This design was run with a modified .lib file in place of the original IHP SG13G2 PDK's. Gate delays, capacitances and power were changed (see the excerpt below), so these are not the results of the original IHP SG13G2. The PDK's .lef, .gds and wire RC files are unchanged.

**src/rtl/fb_loader_pkg.sv**
```systemverilog
// Shared types and helpers for the framebuffer stream loader.
package fb_loader_pkg;

    typedef enum logic [2:0] {
        IDLE  = 3'd0,
        LOAD  = 3'd1,
        DRAIN = 3'd2,
        DONE  = 3'd3
    } loader_state_t;

    // Number of bytes that make up one complete frame.
    function automatic int frame_bytes(input int w, input int h, input int bpp);
        return w * h * bpp;
    endfunction

endpackage

```
**src/rtl/fb_stream_loader_byte_fifo.sv**
```systemverilog
// Small byte FIFO with registered read data. A push into a full FIFO is
// accepted when a pop happens in the same cycle; flush empties it at once.
module byte_fifo #(
    parameter int WIDTH = 8,
    parameter int DEPTH = 4,
    localparam int PW = $clog2(DEPTH)
) (
    input  logic             clk_in,
    input  logic             rstb,
    input  logic             flush,
    input  logic             push,
    input  logic [WIDTH-1:0] din,
    input  logic             pop,
    output logic [WIDTH-1:0] dout,
    output logic             full,
    output logic             empty,
    output logic [PW:0]      count
);

    logic [WIDTH-1:0] mem [DEPTH];
    logic [PW-1:0]    wr_ptr_reg;
    logic [PW-1:0]    rd_ptr_reg;
    logic [PW:0]      count_reg;
    logic [WIDTH-1:0] dout_reg;
    logic             push_ok;
    logic             pop_ok;

    assign full    = (count_reg == (PW+1)'(DEPTH));
    assign empty   = (count_reg == '0);
    assign count   = count_reg;
    assign dout    = dout_reg;
    assign pop_ok  = pop && !flush && !empty;
    assign push_ok = push && !flush && (!full || pop_ok);

    // Storage array; no reset so it can map onto distributed/block memory.
    always_ff @(posedge clk_in) begin
        if (push_ok) begin
            mem[wr_ptr_reg] <= din;
        end
    end

    // Pointers, occupancy and registered read data.
    always_ff @(posedge clk_in or negedge rstb) begin
        if (!rstb) begin
            wr_ptr_reg <= '0;
            rd_ptr_reg <= '0;
            count_reg  <= '0;
            dout_reg   <= '0;
        end else if (flush) begin
            wr_ptr_reg <= '0;
            rd_ptr_reg <= '0;
            count_reg  <= '0;
        end else begin
            if (push_ok) begin
                wr_ptr_reg <= wr_ptr_reg + 1'b1;
            end
            if (pop_ok) begin
                rd_ptr_reg <= rd_ptr_reg + 1'b1;
                dout_reg   <= mem[rd_ptr_reg];
            end
            case ({push_ok, pop_ok})
                2'b10:   count_reg <= count_reg + 1'b1;
                2'b01:   count_reg <= count_reg - 1'b1;
                default: count_reg <= count_reg;
            endcase
        end
    end

endmodule

```
**src/rtl/fb_stream_loader.sv**
```systemverilog
// Frame-mode framebuffer writer: buffers an rx byte stream and writes it
// sequentially into a RAM port, tolerating grant backpressure, flagging
// dropped bytes and aborting a stalled frame after an idle timeout.
module fb_stream_loader
    import fb_loader_pkg::*;
#(
    parameter int PIXEL_WIDTH     = 64,
    parameter int PIXEL_HEIGHT    = 32,
    parameter int BYTES_PER_PIXEL = 2,
    parameter int FIFO_DEPTH      = 4,
    parameter int TIMEOUT_TICKS   = 4096,
    parameter int BYTE_SWAP       = 0,
    localparam int FRAME_BYTES    = frame_bytes(PIXEL_WIDTH, PIXEL_HEIGHT, BYTES_PER_PIXEL),
    localparam int AW             = $clog2(FRAME_BYTES)
) (
    input  logic          clk_in,
    input  logic          rstb,
    input  logic          frame_start,
    input  logic [7:0]    data_rx,
    input  logic          data_valid,
    input  logic          ram_grant,
    output logic [7:0]    ram_data_out,
    output logic [AW-1:0] ram_address,
    output logic          ram_write_enable,
    output logic          ram_clk_enable,
    output logic          busy,
    output logic          frame_done,
    output logic          overflow,
    output logic          timeout
);

    localparam int FPW = $clog2(FIFO_DEPTH);
    localparam int TW  = (TIMEOUT_TICKS > 0) ? $clog2(TIMEOUT_TICKS + 1) : 1;
    localparam logic [AW-1:0] SWAP_MASK = (BYTE_SWAP != 0) ? AW'(1) : '0;

    loader_state_t state_reg, state_next;
    logic [AW:0]   push_count_reg;
    logic [AW:0]   wr_count_reg;
    logic [TW-1:0] idle_reg;
    logic          overflow_reg;
    logic          timeout_reg;
    logic          we_reg;
    logic [AW-1:0] addr_reg;

    logic          fifo_full;
    logic          fifo_empty;
    logic [FPW:0]  fifo_count;
    logic [7:0]    fifo_dout;

    logic          loading;
    logic          writing;
    logic          timeout_hit;
    logic          flush;
    logic          push_req;
    logic          push_ok;
    logic          pop;
    logic          overflow_set;

    byte_fifo #(
        .WIDTH (8),
        .DEPTH (FIFO_DEPTH)
    ) u_fifo (
        .clk_in (clk_in),
        .rstb   (rstb),
        .flush  (flush),
        .push   (push_ok),
        .din    (data_rx),
        .pop    (pop),
        .dout   (fifo_dout),
        .full   (fifo_full),
        .empty  (fifo_empty),
        .count  (fifo_count)
    );

    // Datapath qualifiers: a restart or abort cycle flushes and suppresses any new pop.
    always_comb begin
        loading      = (state_reg == LOAD) && !frame_start;
        writing      = ((state_reg == LOAD) || (state_reg == DRAIN)) && !frame_start;
        timeout_hit  = (TIMEOUT_TICKS != 0) && loading && !data_valid &&
                       (idle_reg == TW'(TIMEOUT_TICKS - 1));
        flush        = frame_start || timeout_hit;
        pop          = writing && !timeout_hit && !fifo_empty && ram_grant;
        push_req     = loading && data_valid;
        push_ok      = push_req && (!fifo_full || pop);
        overflow_set = push_req && fifo_full && !pop;
    end

    // Next-state logic; frame_start restarts the frame from any state.
    always_comb begin
        state_next = state_reg;
        case (state_reg)
            IDLE: begin
                if (frame_start) state_next = LOAD;
            end
            LOAD: begin
                if (frame_start) begin
                    state_next = LOAD;
                end else if (timeout_hit) begin
                    state_next = IDLE;
                end else if (push_ok && (push_count_reg == (AW+1)'(FRAME_BYTES - 1))) begin
                    state_next = DRAIN;
                end
            end
            DRAIN: begin
                if (frame_start) begin
                    state_next = LOAD;
                end else if ((wr_count_reg == (AW+1)'(FRAME_BYTES)) && (fifo_count == '0)) begin
                    state_next = DONE;
                end
            end
            DONE: begin
                state_next = frame_start ? LOAD : IDLE;
            end
            default: state_next = IDLE;
        endcase
    end

    // State register.
    always_ff @(posedge clk_in or negedge rstb) begin
        if (!rstb) begin
            state_reg <= IDLE;
        end else begin
            state_reg <= state_next;
        end
    end

    // Frame counters, idle timer and sticky status flags.
    always_ff @(posedge clk_in or negedge rstb) begin
        if (!rstb) begin
            push_count_reg <= '0;
            wr_count_reg   <= '0;
            idle_reg       <= '0;
            overflow_reg   <= 1'b0;
            timeout_reg    <= 1'b0;
        end else if (frame_start) begin
            push_count_reg <= '0;
            wr_count_reg   <= '0;
            idle_reg       <= '0;
            overflow_reg   <= 1'b0;
            timeout_reg    <= 1'b0;
        end else begin
            if (push_ok)      push_count_reg <= push_count_reg + 1'b1;
            if (pop)          wr_count_reg   <= wr_count_reg + 1'b1;
            if (overflow_set) overflow_reg   <= 1'b1;
            if (timeout_hit)  timeout_reg    <= 1'b1;
            if (state_reg == LOAD && !data_valid) begin
                idle_reg <= idle_reg + 1'b1;
            end else begin
                idle_reg <= '0;
            end
        end
    end

    // RAM write strobe and address, registered one cycle after the pop.
    always_ff @(posedge clk_in or negedge rstb) begin
        if (!rstb) begin
            we_reg   <= 1'b0;
            addr_reg <= '0;
        end else begin
            we_reg <= pop;
            if (pop) begin
                addr_reg <= wr_count_reg[AW-1:0] ^ SWAP_MASK;
            end
        end
    end

    assign ram_data_out     = fifo_dout;
    assign ram_address      = addr_reg;
    assign ram_write_enable = we_reg;
    assign ram_clk_enable   = we_reg;
    assign busy             = (state_reg != IDLE);
    assign frame_done       = (state_reg == DONE);
    assign overflow         = overflow_reg;
    assign timeout          = timeout_reg;

endmodule

```
**config.mk**
```make
export PLATFORM = ihp-sg13g2
export DESIGN_NAME = fb_stream_loader
export DESIGN_NICKNAME = d
export VERILOG_FILES = /design/src/rtl/fb_loader_pkg.sv /design/src/rtl/fb_stream_loader_byte_fifo.sv /design/src/rtl/fb_stream_loader.sv
export SDC_FILE = /design/constraint.sdc
export NUM_CORES = 1
export LEC_CHECK = 0
export BUFFER_PORTS_ARGS = -buffer_cell sg13g2_buf_2
export CAP_MARGIN = 15
export CORE_ASPECT_RATIO = 1.1
export CORE_UTILIZATION = 32
export CTS_CLUSTER_DIAMETER = 30
export DETAILED_ROUTE_END_ITERATION = 16
export LIB_FILES = /design/modified/sg13g2_stdcell_typ_1p20V_25C.lib
export PLACE_DENSITY_LB_ADDON = 0.1
export RECOVER_POWER = 50
export SKIP_CTS_REPAIR_TIMING = 1
export SKIP_LAST_GASP = 1
export SLEW_MARGIN = 20
export SYNTH_ARGS = -nofsm -noshare
export SYNTH_HDL_FRONTEND = slang
export SYNTH_SLANG_ARGS = --single-unit
export TNS_END_PERCENT = 1
```
**constraint.sdc**
```tcl
create_clock -name clk_in -period 1.4 [get_ports clk_in]
set_clock_uncertainty 0.2 [all_clocks]
set_input_delay 0.07 -clock clk_in [delete_from_list [all_inputs] [get_ports clk_in]]
set_output_delay 0.07 -clock clk_in [all_outputs]
set_load 0.01 [all_outputs]
```
**ihp-sg13g2_excerpts/config.mk**
```make
# From ihp-sg13g2/config.mk (excerpt)
# A value set with ?= is a default, which the design's own settings replace.
export DONT_USE_CELLS += \
sg13g2_lgcp_1 \
sg13g2_sighold \
sg13g2_slgcp_1 \
sg13g2_dfrbp_2
export IO_PLACER_V ?= Metal2
export IO_PLACER_H ?= Metal3
export CORE_MARGIN ?= 17.5
export PLACE_DENSITY ?= 0.65
export MIN_ROUTING_LAYER    ?= Metal2
export MAX_ROUTING_LAYER    ?= Metal5
```
**ihp-sg13g2_excerpts/tech.lef**
```lef
# From ihp-sg13g2/lef/sg13g2_tech.lef (excerpt)
LAYER Metal1
  TYPE ROUTING ;
  DIRECTION HORIZONTAL ;
  PITCH 0.42 ;
  WIDTH 0.16 ;
END Metal1
LAYER Metal2
  TYPE ROUTING ;
  DIRECTION VERTICAL ;
  PITCH 0.48 ;
  WIDTH 0.20 ;
END Metal2
LAYER Metal3
  TYPE ROUTING ;
  DIRECTION HORIZONTAL ;
  PITCH 0.42 ;
  WIDTH 0.20 ;
END Metal3
LAYER Metal4
  TYPE ROUTING ;
  DIRECTION VERTICAL ;
  PITCH 0.48 ;
  WIDTH 0.20 ;
END Metal4
LAYER Metal5
  TYPE ROUTING ;
  DIRECTION HORIZONTAL ;
  PITCH 0.42 ;
  WIDTH 0.20 ;
END Metal5
# From ihp-sg13g2/lef/sg13g2_stdcell.lef (excerpt)
SITE CoreSite
  CLASS CORE ;
  SIZE 0.48 BY 3.78 ;
END CoreSite
```
**ihp-sg13g2_excerpts/setRC.tcl**
```tcl
# From ihp-sg13g2/setRC.tcl (excerpt)
# kohm/um and pF/um, for estimates until the routed wires are extracted.
set_layer_rc -layer Metal2 -resistance 2.53519E-03 -capacitance 1.69121E-04
set_layer_rc -layer Metal3 -resistance 1.54329E-03 -capacitance 1.82832E-04
set_layer_rc -layer Metal4 -resistance 6.31424E-04 -capacitance 1.66454E-04
set_layer_rc -layer Metal5 -resistance 6.84051E-04 -capacitance 8.57431E-05
set_wire_rc -signal -resistance 2.07259E-03 -capacitance 1.73072E-04
set_wire_rc -clock -resistance 2.48603E-03 -capacitance 1.44812E-04
```
**ihp-sg13g2_excerpts/modified/cells.lib**
```liberty
/* modified .lib: these are not the original PDK's values */
/* An excerpt, not the whole library; the values are the modified ones that the flow read. It holds,
   for a selection of cell families, the type with the most total area after synthesis of run 1. It
   also covers part of the worst setup path after layout of run 1. Delay tables are given for some
   arcs of that path, cut to the rows and columns near its slews and loads. Further tables are
   examples, with their first few index points only. Other cells, attributes and tables are omitted.
   */
/* /design/modified/sg13g2_stdcell_typ_1p20V_25C.lib (modified) */
library (sg13g2_stdcell_typ_1p20V_25C) {
  delay_model : table_lookup;
  capacitive_load_unit (1,pf);
  leakage_power_unit : "1pW";
  time_unit : "1ns";
  voltage_unit : "1V";
  input_threshold_pct_fall : 50;
  input_threshold_pct_rise : 50;
  nom_voltage : 1.2;
  output_threshold_pct_fall : 50;
  output_threshold_pct_rise : 50;
  slew_lower_threshold_pct_fall : 20;
  slew_lower_threshold_pct_rise : 20;
  slew_upper_threshold_pct_fall : 80;
  slew_upper_threshold_pct_rise : 80;
  power_lut_template (POWER_7x7ds1) {
    variable_1 : input_transition_time;
    variable_2 : total_output_net_capacitance;
  }
  lu_table_template (TIMING_DELAY_7x7ds1) {
    variable_1 : input_net_transition;
    variable_2 : total_output_net_capacitance;
  }
  power_lut_template (passive_POWER_7x1ds1) {
    variable_1 : input_transition_time;
  }
  cell (sg13g2_a21oi_1) {
    area : 9.072;
    cell_leakage_power : 149.965;
    pin (Y) {
      direction : "output";
      function : "!((A1*A2)+B1)";
      timing () {
        related_pin : "A2";
        timing_sense : negative_unate;
        timing_type : combinational;
        cell_rise (TIMING_DELAY_7x7ds1) {
          index_1 ("0.0186, 0.0966, 0.174");
          index_2 ("0.001, 0.0234, 0.039");
          values ( \
            "0.0329673, 0.111871, 0.166079", \
            "0.0498747, 0.131782, 0.186075", \
            "0.0600816, 0.148486, 0.203301" \
          );
        }
      }
    }
    pin (A1) {
      direction : "input";
      capacitance : 0.00271253;
      rise_capacitance : 0.00268733;
      fall_capacitance : 0.00273773;
    }
    pin (A2) {
      direction : "input";
      capacitance : 0.00274454;
      rise_capacitance : 0.00278624;
      fall_capacitance : 0.00270284;
    }
    pin (B1) {
      direction : "input";
      capacitance : 0.00259046;
      rise_capacitance : 0.00265392;
      fall_capacitance : 0.00252701;
    }
  }
  cell (sg13g2_and3_1) {
    area : 12.7008;
    cell_leakage_power : 136.396;
    pin (X) {
      direction : "output";
      function : "(A*B*C)";
      timing () {
        related_pin : "A";
        timing_sense : positive_unate;
        timing_type : combinational;
        cell_rise (TIMING_DELAY_7x7ds1) {
          index_1 ("0.0186, 0.0966, 0.174");
          index_2 ("0.001, 0.0234, 0.039");
          values ( \
            "0.0827084, 0.152267, 0.192713", \
            "0.111964, 0.181993, 0.222703", \
            "0.133261, 0.204702, 0.245433" \
          );
        }
      }
    }
    pin (A) {
      direction : "input";
      capacitance : 0.00301751;
      rise_capacitance : 0.00300903;
      fall_capacitance : 0.00302597;
    }
    pin (B) {
      direction : "input";
      capacitance : 0.00299215;
      rise_capacitance : 0.00304227;
      fall_capacitance : 0.00294203;
    }
    pin (C) {
      direction : "input";
      capacitance : 0.00300175;
      rise_capacitance : 0.00306617;
      fall_capacitance : 0.00293734;
    }
  }
  cell (sg13g2_buf_8) {
    area : 23.5872;
    cell_leakage_power : 561.079;
    pin (X) {
      direction : "output";
      function : "A";
    }
    pin (A) {
      direction : "input";
      capacitance : 0.00882275;
      rise_capacitance : 0.00897012;
      fall_capacitance : 0.0086754;
    }
  }
  cell (sg13g2_dfrbpq_1) {
    area : 48.9888;
    cell_leakage_power : 561.568;
    pin (Q) {
      direction : "output";
      function : "IQ";
      timing () {
        related_pin : "CLK";
        timing_sense : non_unate;
        timing_type : rising_edge;
        cell_fall (TIMING_DELAY_7x7ds1) {
          index_1 ("0.0186, 0.0966, 0.174");
          index_2 ("0.0234, 0.039, 0.0648");
          values ( \
            "0.135927, 0.158425, 0.195558", \
            "0.160454, 0.183042, 0.220156", \
            "0.17687, 0.199432, 0.236534" \
          );
        }
      }
    }
    pin (CLK) {
      direction : "input";
      capacitance : 0.00354519;
      rise_capacitance : 0.00380077;
      fall_capacitance : 0.00324701;
      internal_power () {
        rise_power (passive_POWER_7x1ds1) {
          index_1 ("0.0186, 0.0966, 0.174");
          values ( \
            "0.0115991, 0.0111935, 0.0112212" \
          );
        }
      }
    }
    pin (D) {
      direction : "input";
      capacitance : 0.00181711;
      rise_capacitance : 0.0018042;
      fall_capacitance : 0.00183004;
    }
    pin (RESET_B) {
      direction : "input";
      capacitance : 0.00651092;
      rise_capacitance : 0.00652364;
      fall_capacitance : 0.00650033;
    }
    ff (IQ,IQN) {
      clear : "RESET_B'";
      clocked_on : "CLK";
      next_state : "D";
    }
  }
  cell (sg13g2_dlygate4sd3_1) {
    area : 16.3296;
    pin (X) {
      direction : "output";
      function : "A";
      timing () {
        related_pin : "A";
        timing_sense : positive_unate;
        timing_type : combinational;
        cell_rise (TIMING_DELAY_7x7ds1) {
          index_1 ("0.0186, 0.0966, 0.174");
          index_2 ("0.001, 0.0234");
          values ( \
            "0.238085, 0.291839", \
            "0.266112, 0.319892", \
            "0.286815, 0.340538" \
          );
        }
      }
    }
    pin (A) {
      direction : "input";
      capacitance : 0.0015468;
      rise_capacitance : 0.00152765;
      fall_capacitance : 0.00156596;
    }
  }
  cell (sg13g2_inv_1) {
    area : 5.4432;
    cell_leakage_power : 100.175;
    pin (Y) {
      direction : "output";
      function : "!(A)";
      timing () {
        related_pin : "A";
        timing_sense : negative_unate;
        timing_type : combinational;
        cell_rise (TIMING_DELAY_7x7ds1) {
          index_1 ("0.0186, 0.0966, 0.174");
          index_2 ("0.001, 0.0234");
          values ( \
            "0.0187139, 0.0772562", \
            "0.0362484, 0.115915", \
            "0.045008, 0.146537" \
          );
        }
      }
    }
    pin (A) {
      direction : "input";
      capacitance : 0.00266673;
      rise_capacitance : 0.00271486;
      fall_capacitance : 0.00261861;
    }
  }
  cell (sg13g2_mux2_1) {
    area : 18.144;
    cell_leakage_power : 371.972;
    pin (X) {
      direction : "output";
      function : "(!S*A0)+(S*A1)";
      timing () {
        related_pin : "A0";
        timing_sense : positive_unate;
        timing_type : combinational;
        cell_rise (TIMING_DELAY_7x7ds1) {
          index_1 ("0.0186, 0.0966, 0.174");
          index_2 ("0.001, 0.0234");
          values ( \
            "0.0785401, 0.148746", \
            "0.113845, 0.184382", \
            "0.13787, 0.209294" \
          );
        }
      }
      internal_power () {
        related_pin : "S";
        rise_power (POWER_7x7ds1) {
          index_1 ("0.0186, 0.0966, 0.174");
          index_2 ("0.001, 0.0234, 0.039");
          values ( \
            "0.008986, 0.0093628, 0.00939002", \
            "0.00889558, 0.00925326, 0.00931108", \
            "0.00886469, 0.00915228, 0.00921327" \
          );
        }
      }
    }
    pin (A0) {
      direction : "input";
      capacitance : 0.00239127;
      rise_capacitance : 0.00242779;
      fall_capacitance : 0.00235475;
    }
    pin (A1) {
      direction : "input";
      capacitance : 0.00248076;
      rise_capacitance : 0.00251713;
      fall_capacitance : 0.0024444;
    }
    pin (S) {
      direction : "input";
      capacitance : 0.00434327;
      rise_capacitance : 0.00438307;
      fall_capacitance : 0.00430347;
    }
  }
  cell (sg13g2_nand2_1) {
    area : 7.2576;
    pin (Y) {
      direction : "output";
      function : "!(A*B)";
      timing () {
        related_pin : "A";
        timing_sense : negative_unate;
        timing_type : combinational;
        cell_fall (TIMING_DELAY_7x7ds1) {
          index_1 ("0.0186, 0.0966");
          index_2 ("0.001, 0.0234");
          values ( \
            "0.0262299, 0.108004", \
            "0.0460501, 0.144071" \
          );
        }
      }
    }
    pin (A) {
      direction : "input";
      capacitance : 0.0026262;
      rise_capacitance : 0.00266415;
      fall_capacitance : 0.00258824;
    }
    pin (B) {
      direction : "input";
      capacitance : 0.00271009;
      rise_capacitance : 0.00281739;
      fall_capacitance : 0.00260278;
    }
  }
  cell (sg13g2_nand3_1) {
    area : 9.072;
    cell_leakage_power : 83.6974;
    pin (Y) {
      direction : "output";
      function : "!(A*B*C)";
    }
    pin (A) {
      direction : "input";
      capacitance : 0.00262059;
      rise_capacitance : 0.00265332;
      fall_capacitance : 0.00258786;
    }
    pin (B) {
      direction : "input";
      capacitance : 0.00273864;
      rise_capacitance : 0.00283457;
      fall_capacitance : 0.0026427;
    }
    pin (C) {
      direction : "input";
      capacitance : 0.00271104;
      rise_capacitance : 0.00282123;
      fall_capacitance : 0.00260086;
    }
  }
  cell (sg13g2_nor2_1) {
    area : 7.2576;
    cell_leakage_power : 144.287;
    pin (Y) {
      direction : "output";
      function : "!(A+B)";
      internal_power () {
        related_pin : "B";
        rise_power (POWER_7x7ds1) {
          index_1 ("0.0186, 0.0966, 0.174");
          index_2 ("0.001, 0.0234");
          values ( \
            "0.00178203, 0.00211535", \
            "0.00171549, 0.00191327", \
            "0.00183842, 0.00189563" \
          );
        }
      }
    }
    pin (A) {
      direction : "input";
      capacitance : 0.003588;
      rise_capacitance : 0.00355437;
      fall_capacitance : 0.00362163;
    }
    pin (B) {
      direction : "input";
      capacitance : 0.00344449;
      rise_capacitance : 0.00353147;
      fall_capacitance : 0.0033575;
    }
  }
  cell (sg13g2_nor4_1) {
    area : 10.8864;
    pin (Y) {
      direction : "output";
      function : "!(A+B+C+D)";
      timing () {
        related_pin : "D";
        timing_sense : negative_unate;
        timing_type : combinational;
        cell_rise (TIMING_DELAY_7x7ds1) {
          index_1 ("0.0186, 0.0966");
          index_2 ("0.001, 0.0234");
          values ( \
            "0.0434823, 0.207817", \
            "0.0584016, 0.223358" \
          );
        }
      }
    }
    pin (A) {
      direction : "input";
      capacitance : 0.00352436;
      rise_capacitance : 0.00348383;
      fall_capacitance : 0.00356489;
    }
    pin (B) {
      direction : "input";
      capacitance : 0.00354354;
      rise_capacitance : 0.00353277;
      fall_capacitance : 0.0035543;
    }
    pin (C) {
      direction : "input";
      capacitance : 0.00350735;
      rise_capacitance : 0.00352368;
      fall_capacitance : 0.00349101;
    }
    pin (D) {
      direction : "input";
      capacitance : 0.00334246;
      rise_capacitance : 0.00345086;
      fall_capacitance : 0.00323406;
    }
  }
  cell (sg13g2_o21ai_1) {
    area : 9.072;
    cell_leakage_power : 182.362;
    pin (Y) {
      direction : "output";
      function : "!((A1+A2)*B1)";
      timing () {
        related_pin : "A1";
        timing_sense : negative_unate;
        timing_type : combinational;
        cell_rise (TIMING_DELAY_7x7ds1) {
          index_1 ("0.0186, 0.0966, 0.174");
          index_2 ("0.001, 0.0234");
          values ( \
            "0.0661731, 0.221391", \
            "0.0943948, 0.253472", \
            "0.112745, 0.280927" \
          );
        }
      }
    }
    pin (A1) {
      direction : "input";
      capacitance : 0.00438302;
      rise_capacitance : 0.00450343;
      fall_capacitance : 0.0042626;
    }
    pin (A2) {
      direction : "input";
      capacitance : 0.00434278;
      rise_capacitance : 0.0045858;
      fall_capacitance : 0.00409976;
    }
    pin (B1) {
      direction : "input";
      capacitance : 0.00417252;
      rise_capacitance : 0.00428951;
      fall_capacitance : 0.00405553;
    }
  }
  cell (sg13g2_or3_1) {
    area : 12.7008;
    cell_leakage_power : 102.415;
    pin (X) {
      direction : "output";
      function : "(A+B+C)";
      timing () {
        related_pin : "A";
        timing_sense : positive_unate;
        timing_type : combinational;
        cell_rise (TIMING_DELAY_7x7ds1) {
          index_1 ("0.0186, 0.0966, 0.174");
          index_2 ("0.001, 0.0234, 0.039");
          values ( \
            "0.0464806, 0.0951818, 0.126653", \
            "0.0759182, 0.124903, 0.156346", \
            "0.0959321, 0.145704, 0.177119" \
          );
        }
      }
    }
    pin (A) {
      direction : "input";
      capacitance : 0.00243858;
      rise_capacitance : 0.00244852;
      fall_capacitance : 0.00242864;
    }
    pin (B) {
      direction : "input";
      capacitance : 0.00237597;
      rise_capacitance : 0.00241052;
      fall_capacitance : 0.00234143;
    }
    pin (C) {
      direction : "input";
      capacitance : 0.0022589;
      rise_capacitance : 0.00234943;
      fall_capacitance : 0.00216837;
    }
  }
  cell (sg13g2_tiehi) {
    area : 7.2576;
    cell_leakage_power : 56.9048;
    pin (L_HI) {
      direction : "output";
      function : "1";
    }
  }
  cell (sg13g2_xnor2_1) {
    area : 14.5152;
    cell_leakage_power : 245.406;
    pin (Y) {
      direction : "output";
      function : "!(A^B)";
      timing () {
        related_pin : "A";
        timing_sense : non_unate;
        timing_type : combinational;
        cell_rise (TIMING_DELAY_7x7ds1) {
          index_1 ("0.0186, 0.0966");
          index_2 ("0.001, 0.0234");
          values ( \
            "0.0380773, 0.13049", \
            "0.0573565, 0.153008" \
          );
        }
      }
    }
    pin (A) {
      direction : "input";
      capacitance : 0.00742076;
      rise_capacitance : 0.00746457;
      fall_capacitance : 0.00737695;
    }
    pin (B) {
      direction : "input";
      capacitance : 0.00671657;
      rise_capacitance : 0.00674469;
      fall_capacitance : 0.00668845;
    }
  }
}
```
Results with the modified .lib:
== Use of the excerpt's cells after synthesis of run 1 ==
{| class="wikitable"
|+ Instances and area
! cell !! count !! total area (um^2)
|-
| dfrbpq_1 || 103 || 5045.8
|-
| mux2_1 || 47 || 852.8
|-
| nor2_1 || 33 || 239.5
|-
| xnor2_1 || 16 || 232.2
|-
| nand3_1 || 22 || 199.6
|-
| o21ai_1 || 21 || 190.5
|-
| a21oi_1 || 20 || 181.4
|-
| nand2_1 || 23 || 166.9
|-
| buf_8 || 6 || 141.5
|-
| inv_1 || 17 || 92.5
|-
| nor4_1 || 7 || 76.2
|-
| or3_1 || 6 || 76.2
|-
| and3_1 || 3 || 38.1
|-
| tiehi || 1 || 7.3
|-
| other types (23) || 93 || 1266.5
|-
| all cells || 418 || 8807.1
|}

== Worst setup path after layout of run 1, arc by arc ==
Extracted parasitics: loads include the wires, and delays are computed at the effective capacitance, not at the whole load.

* Kind: register -> register
* Clock arrival at the launching flip-flop: 0.1990 ns

{| class="wikitable"
|+ Arc by arc
! cell !! timing arc !! edges !! input wire delay (ns) !! input transition (ns) !! load (pF) !! arc delay (ns) !! arrival at the output (ns)
|-
| dfrbpq_1 || CLK -> Q || rise -> fall || 0.0000 || 0.0202 || 0.0303 || 0.1462 || 0.3452
|-
| nand2b_1 || A_N -> Y || fall -> fall || 0.0003 || 0.0640 || 0.0066 || 0.0918 || 0.4373
|-
| nor4_1 || D -> Y || fall -> rise || 0.0000 || 0.0487 || 0.0065 || 0.0897 || 0.5271
|-
| dlygate4sd3_1 || A -> X || rise -> rise || 0.0000 || 0.1049 || 0.0054 || 0.2789 || 0.8060
|-
| nand2_1 || A -> Y || rise -> fall || 0.0001 || 0.0296 || 0.0178 || 0.0921 || 0.8982
|-
| a21oi_1 || A2 -> Y || fall -> rise || 0.0001 || 0.1042 || 0.0022 || 0.0554 || 0.9536
|-
| dlygate4sd3_1 || A -> X || rise -> rise || 0.0000 || 0.0349 || 0.0025 || 0.2476 || 1.2012
|}

* Data arrival time: 1.2012 ns
* Required time: 1.3249 ns
* Path slack: 0.1236 ns

Results with the modified .lib:
==> results.cfg, run 1 <==
[setup_path]
crit_type = reg -> reg
cp-end-kind = flop
crit_fanout = 6
crit_required_ns = 1.32
rr_startpoint = state_reg[1]$_DFFE_PN0P_
startpoint = state_reg[1]$_DFFE_PN0P_
arrival_ns = 1.20
startpoint_type = flop

[logic_synthesis]
netlist_area_um2 = 8810
ys_types = 37
yosysTopAreaCellShare_pct = 57.3
synth.area.top_cells = dfrbpq_1 57%, mux2_1 9.7%, mux4_1 3.5%
ys_seq_elements = 103
synthTopCellsByCount = 103 x dfrbpq_1, 47 x mux2_1, 33 x nor2_1
dominantRegCellSynth = dfrbpq_1
yosysSeqAreaShare_pct = 57.3
syn_avg_cell_area_um2 = 21.1
synth_top_area_cell = dfrbpq_1
yosysWarnings = 1
synthCells = 418
yosysMostFrequentCell = dfrbpq_1

[sta]
tns_ns = 0
relSlewSlack_pct = 88.3
final-setup-viol-count = 0
worst_slack_ns = 0.124
fmax_mhz = 783
finalCritPeriodShare_pct = 91.2
drv_slew = 0
drv_fanout = 1
fin_crit_ns = 1.28
rsz0062_at_grt = no
worst_pin_slew_ns = 0.293
hold_violations = 2
hold_ws_ns = -0.000616

[floorplanning]
dieArea_um2 = 40400
die_y_um = 209
tapCellCount = 0
die_w_um = 193
core_area_um2 = 26800
start_util_pct = 32.9
rows = 45
io_pins = 39

[status]
status = finished with violations
violations = negative hold slack, max-fanout violations

[global_routing]
grt_overflow = 0
grt_pass1_vias = 3490
grt_pass1_wl_um = 22500
track_usage_pct = 4.96
grt_antenna_before_repair = 0
grt_max_degree = 17

[final_layout]
layout-drive-gt1-share_pct = 9.24
nets = 547
fin_cells = 541
regMostFlops = u_fifo.mem
largest_register_ffs = 32
syn_to_final_growth_pct = 18.7
final_util_pct = 39.0
insertedDiodeCount = 0

[detailed_routing]
first_pass_iters = 4
vias = 3264
via_per_inst = 6.03
postRouteWirelength_um = 14400
routedWlPerCell_um = 26.6
route.detailed.drc = 0
ant_nets = 0
first_iter_violations = 123

[place]
dp.cells = 501
post-dp-hpwl_um = 10500
post-place-ws_ns = 0.175
io_buffers = 38
gp_congestion = 0.469

[power]
peakVddDrop_v = 0.0207
p_per_area_nw_per_um2 = 838
leakagePower_uw = 1.07

[hold_path]
hp-start = ram_address[6]$_DFFE_PN0P_
hold_path.class = reg -> reg

[clock_tree]
cts_max_path_buffers = 2
numCtsBuffers = 17
clkSinkCount = 103
clkTransAtPathRegs_ns = 0.02
root_buffer = buf_8
htreeDepth = 4
clk_latency_ns = 0.20
cts_tree = built

[run]
max_cap_violations = 0
==> report_power, final <==
part,total (uW),internal (uW),switching [uW]
Sequential,4790,4670,119
Combinational,604,347,257
Clock,3370,2370,992
==> area by class of cell <==
class                      count  area, um2
timing repair buffer          94        875
multi-input combinational    268       3310
sequential                   103       5050
tie                           32        232
fill                        1635      16300
inverter                      18        103
clock buffer                  26        880
==> through the flow <==
step / instance area (um2) / hold WS [ns] / total power (uW)
2_1_floorplan: 9030 / -0.0669 / 5180
3_3_place_gp: 9390 / -0.0143 / 5450
3_5_place_dp: 9390 / -0.0161 / 5450
4_1_cts: 10300 / -0.178 / 8860
5_1_grt: 10500 / 0.0156 / 9030
6_report: 10500 / -0.000616 / 8760
==> cells by family after synthesis <==
logic type	share of synthesized area, %
and+or+nand+nor	15.0
DFF	57.3
muxes	13.4
buffers and inverters	4.99
AOI/OAI and AO/OA	4.82
xor gates and xnor gates	4.45
other	0.0824
==> worst max-delay path: stages, from the launching register on <==
cell and delay [ns]:
dfrbpq_1 0.15, nand2b_1 0.09, nor4_1 0.09, dlygate4sd3_1 0.28
nand2_1 0.09, a21oi_1 0.06, dlygate4sd3_1 0.25
==> final timing paths <==
path,to,slack [ns],cells past startpoint
max,timeout$_DFFE_PN0P_,0.12,6
min,ram_address[6]$_DFFE_PN0P_,-0.0006,2
max reg2reg,timeout$_DFFE_PN0P_,0.12,6
min reg2reg,ram_address[6]$_DFFE_PN0P_,-0.0006,2
max in group asynchronous,push_count_reg[9]$_DFFE_PN0P_,0.47,4
min in group asynchronous,overflow$_DFFE_PN0P_,0.25,3
==> per-layer routing <==
metal	wire length [um]	vias to the layer above	global-route usage [%]
Metal1	-	1759	-
Metal3	6540	14	8.30
Metal4	95	0	0
Metal5	0	-	0
Metal2	7770	1491	11.8
==> layout by cell type, fill, tap and decap left out, types with 2 or more instances in the layout <==
| cell | instances |
|---|---|
| nand2b_1 | 3 |
| nand3_1 | 22 |
| tiehi | 32 |
| xnor2_1 | 16 |
| mux2_1 | 47 |
| nor2_1 | 33 |
| buf_8 | 3 |
| xor2_1 | 11 |
| a21o_1 | 3 |
| nand3b_1 | 6 |
| nand2_1 | 23 |
| and3_1 | 3 |
| buf_16 | 16 |
| inv_1 | 17 |
| dfrbpq_1 | 103 |
| buf_4 | 10 |
| buf_2 | 14 |
| nor3_1 | 7 |
| nor2b_1 | 2 |
| or4_1 | 4 |
| nor4_1 | 7 |
| nand4_1 | 12 |
| o21ai_1 | 21 |
| mux4_1 | 8 |
| or3_1 | 6 |
| and2_1 | 4 |
| dlygate4sd3_1 | 14 |
| a21oi_1 | 20 |
| and4_1 | 2 |
| buf_1 | 63 |
Power figures use the tool's default switching activity.
==> run 2: changes to the inputs <==
ABC_AREA = 1   (was default)
Results with the modified .lib:
==> results.cfg, run 2 <==
[global_routing]
grt_pass1_vias = 3895
track_usage_pct = 5.10
grt_max_degree = 17
grt_antenna_before_repair = 0
grt_pass1_wl_um = 23800
grt_overflow = 0

[place]
post-dp-hpwl_um = 11500
io_buffers = 38
gp_congestion = 0.469
placed_cell_area_um2 = 9530

[clock_tree]
cts_tree = built
clk_latency_ns = 0.20
htreeDepth = 4
cts_max_path_buffers = 2
clkTransAtPathRegs_ns = 0.02
clkSinkCount = 103
numCtsBuffers = 17
root_buffer = buf_8

[power]
leakagePower_uw = 1.02
p_per_area_nw_per_um2 = 905
peakVddDrop_v = 0.0135

[logic_synthesis]
yosysMostFrequentCell = nor2_1
synth.area.top_cells = dfrbpq_1 57%, nor2_1 8.8%, a21oi_1 6.2%
yosysSeqAreaShare_pct = 56.9
synth-compound-area-share_pct = 12.1
synthTopCellsByCount = 107 x nor2_1, 103 x dfrbpq_1, 73 x inv_1
yosysWarnings = 1
synth.area.mux_share_pct = 1.84
yosysTopAreaCellShare_pct = 56.9
ys_types = 32
syn_avg_cell_area_um2 = 16.5
synth-simple-area-share_pct = 20.1
dominantRegCellSynth = dfrbpq_1
netlist_area_um2 = 8870
synth_top_area_cell = dfrbpq_1
synth_xor_area_share_pct = 0.491
ys_seq_elements = 103
synth_comb_area_leader = simple AND/OR/NAND/NOR gates
synthCells = 539

[setup_path]
crit_required_ns = 1.33
rr_endpoint = ram_address[11]$_DFFE_PN0P_
arrival_ns = 1.30
rr_startpoint = idle_reg[0]$_DFF_PN0_
crit_fanout = 8
cpLargestDelayFamily = simple AND/OR/NAND/NOR gates
cp-end-kind = flop
crit_type = reg -> reg
slowest_delay_ns = 0.12
crit_path_frequent_cell = nor3_2
reg2reg_depth = 14
crit_path_top_delay_cell = dfrbpq_2
startpoint_type = flop
path_cells = nand2_2, nor3_2, nand3_1, nor3_2, nand3_1, nor3_2, a21oi_2, nand2_2, nor3_2, buf_2, buf_2, buf_1, nor2_1, a21oi_1
cp_num_cells = 14
crit_buf_inv = 3
r2r_slack_ns = 0.03

[sta]
hold_ws_ns = -0.0143
fin_crit_ns = 1.37
rsz0062_at_grt = yes
drv_slew = 0
tns_ns = 0
hold_violations = 27
final-setup-viol-count = 0
fmax_mhz = 728
relSlewSlack_pct = 92.1
finalCritPeriodShare_pct = 98.1
drv_fanout = 1
worst_pin_slew_ns = 0.199

[final_layout]
fill_cells = 1696
layout-drive-gt1-share_pct = 11.2
insertedDiodeCount = 0
layout_commonest_cell = nor2_1
seq_area_um2 = 5050
regMostFlops = u_fifo.mem
final_util_pct = 42.4
multi_input_area_um2 = 3110
nets = 735
fin_area_um2 = 11400
largest_register_ffs = 32
syn_to_final_growth_pct = 28.7
final_cell_mix = 104 x nor2_1, 102 x dfrbpq_1, 80 x buf_1, 73 x inv_1, 59 x a21oi_1

[floorplanning]
die_w_um = 194
die_y_um = 210
core_area_um2 = 26900
start_util_pct = 32.9
io_pins = 39
rows = 45
dieArea_um2 = 40600
tapCellCount = 0

[detailed_routing]
route.metal4.wl_um = 357
route.detailed.drc = 0
vias = 3916
routedWlPerCell_um = 21.5
wl_metal3_um = 6830
drt-metal2-wl_um = 8490
first_pass_iters = 4
first_iter_violations = 148
ant_nets = 0
postRouteWirelength_um = 15700
via_per_inst = 5.37

[status]
status = finished with violations
violations = negative hold slack, max-fanout violations

[hold_path]
hold_end = ram_address[10]$_DFFE_PN0P_
hold_path.class = reg -> reg
hold_depth = 2
hp-start = ram_address[10]$_DFFE_PN0P_

[run]
max_cap_violations = 0
## run 2: cell count changes in the layout (fill, tap and decap cells not counted), sizes merged, moves of 15 or more
| cell | delta |
|---|---|
| nor2 | +77 |
| mux2 | -39 |
| a21o | +23 |
| a21oi | +42 |
| buf | +24 |
| inv | +61 |
| nand2 | +15 |
| dlygate4sd3 | +37 |
| nor3 | +30 |
## run 2: power breakdown
group	internal (uW)	total (uW)	switching, uW
registers	5050	5230	182
clock network	2370	3360	986
logic	998	1740	743
total	8420	10300	1910
## run 2: worst max path at each step
stage / startpoint / endpoint / slack (ns)
after floorplan: idle_reg[0]$_DFF_PN0_ / u_fifo.mem[2][6]$_DFFE_PP_ / 0.09
after global placement: push_count_reg[0]$_DFFE_PN0P_ / state_reg[0]$_DFFE_PN0P_ / 0.03
after detailed placement: push_count_reg[0]$_DFFE_PN0P_ / state_reg[0]$_DFFE_PN0P_ / 0.01
after CTS: push_count_reg[0]$_DFFE_PN0P_ / state_reg[0]$_DFFE_PN0P_ / 0.0006
after global routing: idle_reg[0]$_DFF_PN0_ / u_fifo.mem[0][7]$_DFFE_PP_ / -0.06
final: idle_reg[0]$_DFF_PN0_ / ram_address[11]$_DFFE_PN0P_ / 0.03
## run 2: cells by family after synthesis
logic type | Yosys count
compound gates | 105
simple gates | 217
flops | 103
mux | 9
xor+xnor | 3
buf+inv | 101
other cells | 1
## run 2: layout make-up
type	count	area share (%)
multi-input cells	334	27.2
clock buffers	26	7.71
inverters	79	3.93
flip-flops and latches	103	44.2
tie cells	32	2.03
repair buffers	155	14.9
## run 2: worst register-to-register path, delay by kind of cell, from the launching register on
kind                   cells  stage delay, ns
and+or+nand+nor            9            0.66
AOI/OAI and AO/OA          2            0.07
DFF                        1            0.12
buffers and inverters      3            0.26
## run 2: metrics by stage
step	power [uW]	cells	worst slack, ns
2_1_floorplan	6100	570	0.0927
3_3_place_gp	6610	639	0.0286
3_5_place_dp	6630	639	0.0145
4_1_cts	10100	665	0.000644
5_1_grt	10700	729	-0.0644
6_report	10300	729	0.0260
## run 2: routing by layer
metal	track usage (%)	part of all wire, %	vias to the layer above
Metal5	0	0	-
Metal1	-	-	2173
Metal2	12.4	54	1689
Metal4	0	2.3	0
Metal3	8.36	44	54
==> run 3: changes to the inputs <==
GPL_ROUTABILITY_DRIVEN = 0   (was default)
SETUP_SLACK_MARGIN = 0.2   (was default)
Results with the modified .lib:
==> results.cfg, run 3 (synthesis gave the netlist of run 2 again) <==
[floorplanning]
start_util_pct = 32.9
rows = 45
dieArea_um2 = 40600
io_pins = 39
core_area_um2 = 26900
die_y_um = 210
die_w_um = 194
tapCellCount = 0

[place]
placed_cell_area_um2 = 9520
post-dp-hpwl_um = 11200
io_buffers = 38

[setup_path]
crit_buf_inv = 3
path_cells = nand2_2, nor3_2, nand3_1, buf_2, nor3_2, nand3_1, nor3_2, a21oi_2, nand2_2, nor3_2, buf_1, a21oi_1, inv_1, nor2_2, nor3_1, nor3_1
crit_type = reg -> reg
crit_required_ns = 1.32
crit_fanout = 5
slowest_delay_ns = 0.12
cpLargestDelayFamily = simple AND/OR/NAND/NOR gates
startpoint_type = flop
arrival_ns = 1.24
crit_path_frequent_cell = nor3_2
crit_path_top_delay_cell = dfrbpq_2
cp-end-kind = flop

[power]
p_per_area_nw_per_um2 = 910
peakVddDrop_v = 0.0104
leakagePower_uw = 1.04

[sta]
drv_slew = 0
worst_pin_slew_ns = 0.217
fmax_mhz = 757
relSlewSlack_pct = 91.4
rsz0062_at_grt = yes
hold_violations = 46
drv_fanout = 1
hold_ws_ns = -0.0629
finalCritPeriodShare_pct = 94.3
fin_crit_ns = 1.32
final-setup-viol-count = 0

[global_routing]
track_usage_pct = 5.16
grt_overflow = 0
grt_pass1_wl_um = 24300
grt_pass1_vias = 3960
grt_max_degree = 17
grt_antenna_before_repair = 0

[final_layout]
final_cell_mix = 106 x nor2_1, 102 x dfrbpq_1, 75 x buf_1, 73 x inv_1, 61 x a21oi_1
layout-drive-gt1-share_pct = 11.5
final_util_pct = 41.1
syn_to_final_growth_pct = 24.9
largest_register_ffs = 32
fin_area_um2 = 11100
layout_commonest_cell = nor2_1
insertedDiodeCount = 0
regMostFlops = u_fifo.mem
nets = 713

[run]
max_cap_violations = 0

[detailed_routing]
route.detailed.drc = 0
first_pass_iters = 4
routedWlPerCell_um = 21.6
ant_nets = 0
first_iter_violations = 99
vias = 3869
postRouteWirelength_um = 15300
via_per_inst = 5.47

[clock_tree]
cts_max_path_buffers = 2
clk_latency_ns = 0.20
root_buffer = buf_8
clkTransAtPathRegs_ns = 0.02
cts_tree = built
htreeDepth = 4
clkSinkCount = 103
numCtsBuffers = 17

[hold_path]
hold_path.class = in -> reg

[status]
violations = negative hold slack, max-fanout violations
status = finished with violations
-- run 3: cell types whose count changed in the layout (fill, tap and decap cells not counted) --
| cell | delta |
|---|---|
| a21oi_1 | +2 |
| a21oi_2 | -2 |
| buf_1 | -5 |
| buf_2 | +3 |
| buf_4 | -2 |
| dlygate4sd3_1 | -18 |
| inv_2 | +1 |
| inv_4 | -1 |
| nor2_1 | +2 |
| nor2_2 | -2 |
| nor3_1 | -2 |
| nor3_2 | +2 |
-- run 3: tightest hold or removal path: cells and delay by family --
family | cells | cell delay, ns
and+or+nand+nor | 3 | 0.08
AOI/OAI and AO/OA | 1 | 0.04
buffers and inverters | 3 | 0.12
-- run 3: cell type report --
| type | count | area (um2) |
|---|---|---|
| clock buffers | 26 | 880 |
| fillers | 1687 | 15900 |
| inverters | 79 | 445 |
| multi-input cells | 334 | 3110 |
| flip-flops and latches | 103 | 5050 |
| tie cells | 32 | 232 |
| repair buffers | 133 | 1360 |
-- run 3: routing by layer --
| layer | global-route usage (%) | part of all wire, % | routed length, um |
|---|---|---|---|
| Metal5 | 0 | 0 | 0 |
| Metal4 | 0 | 0.82 | 125 |
| Metal3 | 8.57 | 44 | 6770 |
| Metal2 | 12.4 | 55 | 8350 |
-- run 3: power breakdown --
group	internal (uW)	switching, uW
Clock	2370	981
Combinational	781	706
Sequential	5050	190
Total	8200	1880
-- run 3: worst paths after layout --
kind	endpoint	slack, ns	cells after the start	startpoint
setup / recovery	u_fifo.count[2]$_DFFE_PN0P_	0.08	16	idle_reg[0]$_DFF_PN0_
hold / removal	timeout$_DFFE_PN0P_	-0.06	7	data_valid
setup reg to reg	u_fifo.count[2]$_DFFE_PN0P_	0.08	16	idle_reg[0]$_DFF_PN0_
hold reg to reg	ram_address[9]$_DFFE_PN0P_	-0.02	2	ram_address[9]$_DFFE_PN0P_
max in group asynchronous	idle_reg[10]$_DFF_PN0_	0.47	4	rstb
min in group asynchronous	ram_address[10]$_DFFE_PN0P_	0.15	2	rstb
-- run 3: stage by stage --
stage / TNS, ns / total power [uW] / setup slack, ns / cells
3_3_place_gp: 0 / 6630 / 0.0415 / 637
4_1_cts: 0 / 10000 / 0.00637 / 663
5_1_grt: -0.330 / 10500 / -0.0241 / 707
2_1_floorplan: 0 / 6100 / 0.0927 / 570
3_5_place_dp: 0 / 6640 / 0.0194 / 637
6_report: 0 / 10100 / 0.0794 / 707
